$ cat src/rtl/rx_handshake_arb.sv
// rx_handshake_arb: terminates NUM_CH RX Valid/Ready links, round-robin
// arbitrates the requesting channels and hands one registered word per cycle
// to the router core, with a per-channel stuck-Valid timeout.

// Per-channel handshake FSM (INIT -> READY -> DONE) with stuck-Valid timeout.
module rx_hs_ch #(
   parameter int TIMEOUT = 255,
   parameter int TO_W    = 8
) (
   input  logic clk,
   input  logic rst,
   input  logic valid_i,
   input  logic grant_i,
   output logic req_o,
   output logic ready_o,
   output logic timeout_o
);

   typedef enum logic [1:0] {ST_INIT, ST_READY, ST_DONE} st_e;

   st_e             state_q, state_d;
   logic [TO_W-1:0] cnt_q, cnt_d;
   logic            ready_q, ready_d;
   logic            to_q, to_d;

   // A channel only asks for arbitration once it is READY and its unit has a word.
   assign req_o     = (state_q == ST_READY) && valid_i;
   assign ready_o   = ready_q;
   assign timeout_o = to_q;

   // State, counter and registered outputs; reset wins over any grant.
   always_ff @(posedge clk) begin
      if (rst) begin
         state_q <= ST_INIT;
         cnt_q   <= '0;
         ready_q <= 1'b0;
         to_q    <= 1'b0;
      end else begin
         state_q <= state_d;
         cnt_q   <= cnt_d;
         ready_q <= ready_d;
         to_q    <= to_d;
      end
   end

   // Next state; Ready and the timeout pulse are decoded from the next state
   // so they appear in the cycle right after the deciding edge.
   always_comb begin
      state_d = state_q;
      cnt_d   = cnt_q;
      to_d    = 1'b0;
      case (state_q)
         // Out of reset or after a timeout: wait for Valid low so a stale
         // word is never taken.
         ST_INIT: begin
            if (!valid_i) state_d = ST_READY;
         end
         ST_READY: begin
            if (grant_i) begin
               state_d = ST_DONE;
               cnt_d   = '0;
            end
         end
         ST_DONE: begin
            if (!valid_i) begin
               state_d = ST_READY;
            end else if (TIMEOUT != 0) begin
               cnt_d = cnt_q + TO_W'(1);
               if (cnt_d == TO_W'(TIMEOUT)) begin
                  to_d    = 1'b1;
                  state_d = ST_INIT;
               end
            end
         end
         default: state_d = ST_INIT;
      endcase
      ready_d = (state_d == ST_READY);
   end

endmodule

// Top: channel FSM array, round-robin winner select, registered core output.
module rx_handshake_arb #(
   parameter int NUM_CH  = 4,
   parameter int DATA_W  = 8,
   parameter int CH_W    = 2,
   parameter int TIMEOUT = 255,
   parameter int TO_W    = 8
) (
   input  logic                     clk,
   input  logic                     rst,
   input  logic [NUM_CH-1:0]        RX_Data_Valid,
   input  logic [NUM_CH*DATA_W-1:0] RX_Data,
   output logic [NUM_CH-1:0]        RX_Data_Ready,
   input  logic                     rc_ready,
   output logic                     rx_has_data,
   output logic [DATA_W-1:0]        rx_data,
   output logic [CH_W-1:0]          rx_chan,
   output logic [NUM_CH-1:0]        rx_timeout_err
);

   logic [NUM_CH-1:0]              req;
   logic [NUM_CH-1:0]              gnt_oh;
   logic                           gnt_vld;
   logic [CH_W-1:0]                gnt_idx;
   logic [CH_W-1:0]                idx;
   logic [NUM_CH-1:0][DATA_W-1:0]  data_arr;

   logic                           has_q, has_d;
   logic [DATA_W-1:0]              data_q, data_d;
   logic [CH_W-1:0]                chan_q, chan_d;
   logic [CH_W-1:0]                last_q, last_d;

   assign data_arr    = RX_Data;
   assign rx_has_data = has_q;
   assign rx_data     = data_q;
   assign rx_chan     = chan_q;

   for (genvar c = 0; c < NUM_CH; c++) begin : g_ch
      rx_hs_ch #(.TIMEOUT(TIMEOUT), .TO_W(TO_W)) u_ch (
         .clk       (clk),
         .rst       (rst),
         .valid_i   (RX_Data_Valid[c]),
         .grant_i   (gnt_oh[c]),
         .req_o     (req[c]),
         .ready_o   (RX_Data_Ready[c]),
         .timeout_o (rx_timeout_err[c])
      );
   end

   // Round-robin pick: first requester after the last winner, only when the
   // core can take a word.
   always_comb begin
      gnt_vld = 1'b0;
      gnt_idx = '0;
      idx     = '0;
      gnt_oh  = '0;
      for (int i = 1; i <= NUM_CH; i++) begin
         idx = CH_W'((int'(last_q) + i) % NUM_CH);
         if (rc_ready && !gnt_vld && req[idx]) begin
            gnt_vld = 1'b1;
            gnt_idx = idx;
         end
      end
      if (gnt_vld) gnt_oh[gnt_idx] = 1'b1;
   end

   // Output word/channel only change on a grant; the strobe marks that edge.
   always_comb begin
      has_d  = gnt_vld;
      data_d = data_q;
      chan_d = chan_q;
      last_d = last_q;
      if (gnt_vld) begin
         data_d = data_arr[gnt_idx];
         chan_d = gnt_idx;
         last_d = gnt_idx;
      end
   end

   // Core-side registers; the pointer starts at the top channel so channel 0
   // has first priority after reset.
   always_ff @(posedge clk) begin
      if (rst) begin
         has_q  <= 1'b0;
         data_q <= '0;
         chan_q <= '0;
         last_q <= CH_W'(NUM_CH - 1);
      end else begin
         has_q  <= has_d;
         data_q <= data_d;
         chan_q <= chan_d;
         last_q <= last_d;
      end
   end

endmodule

$ cat config.mk
export PLATFORM = asap7
export DESIGN_NAME = rx_handshake_arb
export DESIGN_NICKNAME = d
export VERILOG_FILES = /design/src/rtl/rx_handshake_arb.sv
export SDC_FILE = /design/constraint.sdc
export NUM_CORES = 1
export LEC_CHECK = 0
export ABC_CLOCK_PERIOD_IN_PS = 750
export BUFFER_PORTS_ARGS = -buffer_cell BUFx2_ASAP7_75t_R
export CORE_MARGIN = 1
export CORE_UTILIZATION = 25
export CORNER = BC
export DETAILED_ROUTE_END_ITERATION = 10
export SLEW_MARGIN = 0
export SYNTH_ARGS = -nofsm -noshare
export SYNTH_HDL_FRONTEND = slang
export SYNTH_HIERARCHICAL = 1
export SYNTH_MINIMUM_KEEP_SIZE = 0
export SYNTH_SLANG_ARGS = --single-unit
$ cat constraint.sdc
# times in ps, capacitances in fF
create_clock -name clk -period 750 [get_ports clk]
set_input_delay 150 -clock clk [delete_from_list [all_inputs] [get_ports clk]]
set_output_delay 150 -clock clk [all_outputs]
set_load 1 [all_outputs]
* Yosys cells after proc, flatten, opt, wreduce, memory -nomap -nowiden
Cells that the tools add are included.
** Word-level totals
- Register bits :: 61
- Bits of input ports :: 39
- Output and inout bits :: 19
- Logic and storage cells :: 154
** Operators by class
- Add/subtract/negate cells :: 8
- $lt $le $gt $ge :: 6
- Eq/ne operators :: 24
- Multiplexer cells :: 57
- Bitwise operators :: 8
- Reductions and logical operators :: 31
** Operators by type and width (number)
- 8-bit 2-to-1 mux :: 9
- 8-bit case mux with 2 select lines :: 4
- 2-bit 2-to-1 mux :: 20
- 8-bit by 1-bit adder with 8-bit output, second input constant :: 4
- 8-bit equality test, second input constant :: 4
- 2-bit case mux with 3 select lines :: 4
- 8-bit binary-select mux with 2-bit select :: 1
- 2-bit by 1-bit equality test with 1-bit output, second input constant :: 8
- 2-bit != test, second input constant :: 8
- 2-bit by 3-bit < comparator with 1-bit output, second input constant :: 5
- 1-bit 2-to-1 mux :: 13
- 1-bit logical AND :: 12
- 3-bit AND reduction :: 4
- 3-bit OR reduction :: 4
- 1-bit binary-select mux with 2-bit select :: 4
- 2-bit equality test, second input constant :: 4
- 2-bit zero test :: 4
- 1-bit NOT :: 8
- 2-bit nonzero test :: 4
- 2-bit by 1-bit adder with 2-bit output, second input constant :: 2
- 2-bit adder, second input constant :: 2
- 4-bit 2-to-1 mux :: 1
- 1-bit zero test :: 3
- 1-bit demux with 2-bit select :: 1
- 2-bit by 1-bit greater-or-equal comparator with 1-bit output, second input constant :: 1

* Depth between registers and ports, before layout
- Word-level depth :: 26
- Depth in mapped cells :: 16
- Mapped depth without buffers :: 12

* Cells and area by module
Netlist, hierarchy kept.
** By module, submodules not included
- rx_hs_ch at g_ch[0].u_ch ... :: instances 3, cells an instance 74, area each 9.244 um^2, sequential area each 3.208 um^2
- rx_handshake_arb :: instances 1, cells an instance 169, area each 21.447 um^2, sequential area each 3.791 um^2
- rx_hs_ch at g_ch[3].u_ch :: instances 1, cells an instance 67, area each 8.471 um^2, sequential area each 3.208 um^2

* Least setup slack after synthesis
Ideal clock, no wire load.
- Path kind :: input port to flip-flop
- Start :: in RX_Data_Valid[2]
- End :: reg g_ch[2].u_ch.cnt_q[3]
- Setup time :: 10.1 ps
- Arrival :: 417.0 ps
- Required time :: 739.9 ps
- Slack :: 322.9 ps
- Cell stages on the path :: 13
- Buffers on the path :: 2
- Path through :: AND3x1 NAND2x1 OA211x2 OA211x2 OA21x2 BUFx6f OR3x2 NOR2x1 INVx1 OR3x1 BUFx3 AO32x1 OA211x2
** On the way
- Longest elaborated chain between the ends :: 24
- Elaborated cells between the ends (all ways) :: 36
- Those cells by class :: 2 x order compare; 2 x eq/ne; 19 x mux; 13 x reduce/logical
** RTL lines
- start: declaration :: RTL line 92 : input logic [NUM_CH-1:0] RX_Data_Valid,
- 1-bit logical AND (*) :: RTL line 27 : assign req_o = (state_q == ST_READY) && valid_i;
- 1-bit binary-select mux with 2-bit select :: RTL line 140 : if (rc_ready && !gnt_vld && req[idx]) begin
- 1-bit 2-to-1 mux (implied by the code) :: RTL line 140
- 1-bit logical AND :: RTL line 140
- 1-bit 2-to-1 mux :: RTL line 140
- 1-bit zero test :: RTL line 140
- 1-bit logical AND (2 in series) :: RTL line 140
- 1-bit 2-to-1 mux :: RTL line 140
- [8 not listed]
- 2-bit by 3-bit < comparator with 1-bit output (implied by the code) / 2-bit by 1-bit greater-or-equal comparator with 1-bit output (equally long branches) :: RTL line 145 : if (gnt_vld) gnt_oh[gnt_idx] = 1'b1;
- 1-bit logical AND (implied by the code) :: RTL line 145
- 1-bit 2-to-1 mux (implied by the code) :: RTL line 145
- 1-bit demux with 2-bit select :: RTL line 145
- 4-bit 2-to-1 mux (*) :: RTL line 145
- via gnt_oh[2] :: RTL line 103 : logic [NUM_CH-1:0] gnt_oh;
- 2-bit != test (no source line) (*)
- 3-bit AND reduction (no source line) (*)
- end signal: assignment :: RTL line 40 : cnt_q <= cnt_d;
- end: declaration :: RTL line 22 : logic [TO_W-1:0] cnt_q, cnt_d;
Mark *: on every way through the listed nets, which the timed path passes. The rest lies on a longest branch. The select of a mux whose other input is x is not followed.
A chain may end at the register's enable or synchronous reset.

* Worst setup path in the final report
- Start :: in RX_Data_Valid[0]
- End :: reg g_ch[1].u_ch.cnt_q[3]
** On the way
- Longest elaborated chain between the ends :: 24
- Elaborated cells between the ends (all ways) :: 35
- Those cells by class :: 2 x order compare; 1 x eq/ne; 19 x mux; 13 x reduce/logical
** RTL lines
- 1-bit logical AND (*) :: RTL line 27
- via req[0] :: RTL line 102 : logic [NUM_CH-1:0] req;
- 1-bit binary-select mux with 2-bit select :: RTL line 140
- 1-bit 2-to-1 mux (implied by the code) :: RTL line 140
- 1-bit logical AND :: RTL line 140
- 1-bit 2-to-1 mux :: RTL line 140
- 1-bit zero test :: RTL line 140
- 1-bit logical AND (2 in series) :: RTL line 140
- [9 not listed]
- 2-bit by 3-bit < comparator with 1-bit output (implied by the code) / 2-bit by 1-bit greater-or-equal comparator with 1-bit output (equally long branches) :: RTL line 145
- 1-bit logical AND (implied by the code) :: RTL line 145
- 1-bit 2-to-1 mux (implied by the code) :: RTL line 145
- 1-bit demux with 2-bit select :: RTL line 145
- 4-bit 2-to-1 mux (*) :: RTL line 145
- via gnt_oh[1] :: RTL line 103
- 2-bit != test (no source line) (*)
- 3-bit AND reduction (no source line) (*)
- end signal: assignment :: RTL line 40
- end: declaration :: RTL line 22
Marks and branches as above.

==> impl_metrics.tcl <==
set metrics [dict create \
    fin_crit_sh_pct 56.3 \
    synth-main-ff-cell "DFFHQNx1" \
    mostFrequentLayoutCells "BUFx2 (58), DFFHQNx1 (57), INVx1 (56)" \
    clk_pin_slew_ps 15 \
    antenna_cells 0 \
    rsz0062_at_grt "false" \
    synthToLayoutAreaGrowth_pct 10.4 \
    fin_tns_setup_ps 0 \
    critPathMaxFanout 9 \
    routed-wl-m3_um 559 \
    finalWorstSetupSlack_ps 328 \
    initial_core_util_pct 25.7 \
    hold_class "flop to flop" \
    ir_drop_uv 1940 \
    async_reset_ff_share_pct 0 \
    worstPathRequired_ps 794 \
    netlist_area_sq_um 57.6 \
    drt_iter0_drc 138 \
    place_hpwl_um 909 \
    ctsResizeCount 0 \
    finalCriticalPeriod_ps 422 \
    drv_slew 0 \
    r2r_cells 10 \
    cts_tree "built" \
    avgSynthCellArea_sq_um 0.126 \
    cellPowerDensity_mw_per_mm2 6840 \
    cts_buffers 9 \
    cts_buffer_depth 2 \
    whs_path_depth 1 \
    ys_seq_area_share_pct 28.8 \
    ctsHoldBuffers 0 \
    yosysWarningCount 36 \
    fmax_ghz 2.37 \
    grt_max_degree 27 \
    clock-sinks 57 \
    path_class "input port to flop" \
    layout-drive-gt1-share_pct 42.1 \
    finalNetCount 539 \
    ant_nets 0 \
    grtUsageTotal_pct 4.87 \
    detail_route.wl_per_cell_um 1.96 \
    maxCapViolCount 0 \
    grt_overflow 0 \
    grt_pass1_vias 4000 \
    layout.cells.non_filler 614 \
    h-tree-depth 3 \
    setup_viol 0 \
    routabilityCongestion 0.557 \
    tightest_slew_ps 106 \
    leakagePower_nw 40.1 \
    timing.rr.end "g_ch[1].u_ch/cnt_q[3]" \
    rrSetupSlack_ps 366 \
    ys_seq_elements 57 \
    m4_length_um 102 \
    crit_path_end_kind "flop" \
    ys_types 42 \
    viasPerCell 7.10 \
    worstPathArrival_ps 466 \
    insertion_delay_ps 46 \
    power_w 0.000435 \
    die_x_um 17.2 \
    port_buffers 57 \
    outcome "completed" \
    drt_wl_total_um 1210 \
    final_common_cell "BUFx2" \
    rows 55 \
    fillCellCount 968 \
    reg2reg_from "last_q[0]" \
    hold-path-endpoint "g_ch[1].u_ch/cnt_q[7]" \
    fin_hold_ws_ps 48.8 \
    preCtsSetupSlack_ps 277 \
    route.detailed.drc 0 \
    placed_cells 599 \
    synth_nets 497 \
    num_vias 4358 \
    wl_m2_um 498 \
    dieArea_sq_um 295 \
    hp-start "g_ch[1].u_ch/cnt_q[7]" \
    dr.pass1.iters 4 \
    clock_skew_ps 2.73 \
    die_y_um 17.2 \
    start_kind "input port" \
    cts_setup_buffers 0 \
    ioPinCount 58 \
    hold_violations 0 \
    synth_cells 458 \
    core-area_sq_um 225 \
    grt_pass1_wl_um 1890 \
    ctsRootBufferMaster "BUFx4" \
    relSlewSlack_pct 66.8 \
]
worst max-delay path by stage:
stage	slack (ps)	from	to	depth (start not counted)
6_report	328	RX_Data_Valid[0]	g_ch[1].u_ch/cnt_q[3]	12
4_1_cts	333	RX_Data_Valid[0]	g_ch[1].u_ch/cnt_q[3]	12
3_3_place_gp	279	RX_Data_Valid[0]	g_ch[1].u_ch/cnt_q[3]	12
5_1_grt	325	RX_Data_Valid[0]	g_ch[1].u_ch/cnt_q[3]	12
2_1_floorplan	323	RX_Data_Valid[2]	g_ch[2].u_ch/cnt_q[3]	13
3_5_place_dp	277	RX_Data_Valid[0]	g_ch[1].u_ch/cnt_q[3]	12
sequential cells by signal, summed over array words and instances (netlist names):
| register | cells |
|---|---|
| rx_has_data | 1 |
| rx_data | 8 |
| g_ch.u_ch/state_q | 4 |
| g_ch.u_ch/timeout_o | 4 |
| g_ch.u_ch/ready_o | 4 |
| last_q | 2 |
| g_ch.u_ch/cnt_q | 32 |
| rx_chan | 2 |
layer usage:
metal | part of all wire, % | vias to the layer above | track usage (%)
M1 | - | 1755 | -
M2 | 41 | 2300 | 11.2
M3 | 46 | 262 | 9.08
M4 | 8.5 | 41 | 1.97
M5 | 3.7 | 0 | 1.61
M6 | 0 | 0 | 0
M7 | 0 | - | 0
cell type report:
cell class / count / area [sq um] / area share (%)
Multi-Input combinational cell: 311 / 35.0 / 55.0
Sequential cell: 57 / 16.6 / 26.1
Timing Repair Buffer: 57 / 4.16 / 6.53
Tap cell: 110 / 3.21 / 5.04
Inverter: 64 / 3.18 / 4.99
Clock buffer: 13 / 1.34 / 2.11
Clock inverter: 2 / 0.146 / 0.229
per-stage QoR:
stage,util [%],instance area [sq um]
final,28.4,63.7
after global routing,28.4,63.7
after CTS,28.4,63.7
after detailed placement,27.7,62.2
after global placement,27.7,62.2
after floorplan,-,57.6
cell usage after synthesis (all sizes together), types with 2 or more instances:
cell / n / area [sq um]
OA21: 29 / 2.96
AND4: 13 / 1.40
AO211: 4 / 0.933
AOI211: 5 / 0.875
OR4: 13 / 1.34
XNOR2: 2 / 0.321
OAI21: 12 / 1.40
AO22: 3 / 0.394
NOR2: 15 / 1.31
OA31: 17 / 3.72
NAND3: 4 / 0.642
BUF: 26 / 2.84
AO221: 3 / 0.467
AO31: 3 / 0.700
DFFHQN: 57 / 16.6
INV: 64 / 3.18
AND5: 9 / 1.05
AND3: 32 / 2.92
OR3: 24 / 2.20
OA211: 11 / 1.28
NAND2: 5 / 0.437
AO21: 18 / 1.57
AO32: 18 / 2.10
OR5: 9 / 1.05
OR2: 23 / 2.04
AND2: 28 / 2.54
AOI21: 9 / 1.05
power breakdown:
| group | internal (W) | switching [W] | leakage (nW) | total, W |
|---|---|---|---|---|
| logic | 0.0000998 | 0.0000910 | 29.7 | 0.000191 |
| clock network | 0.0000411 | 0.0000439 | 1.09 | 0.0000850 |
| registers | 0.000142 | 0.0000173 | 9.29 | 0.000159 |
kinds of logic (layout without fill, tap and decap cells):
logic type	Yosys count	after routing	share of synthesized area (%)
and+or+nand+nor	175	175	29.4
AOI/OAI and AO/OA	133	133	30.5
buffers and inverters	90	136	10.4
xor gates and xnor gates	3	3	0.835
DFF	57	57	28.8
worst max-delay path, stage by stage:
cell,delay (ps)
BUFx2,14
AND3x1,39
AND2x2,25
AO21x1,15
AO22x1,21
AND4x1,44
OR3x2,29
AND2x2,19
INVx1,7
OR3x1,37
AO32x1,33
OA211x2,26
Power figures use the tool's default switching activity.
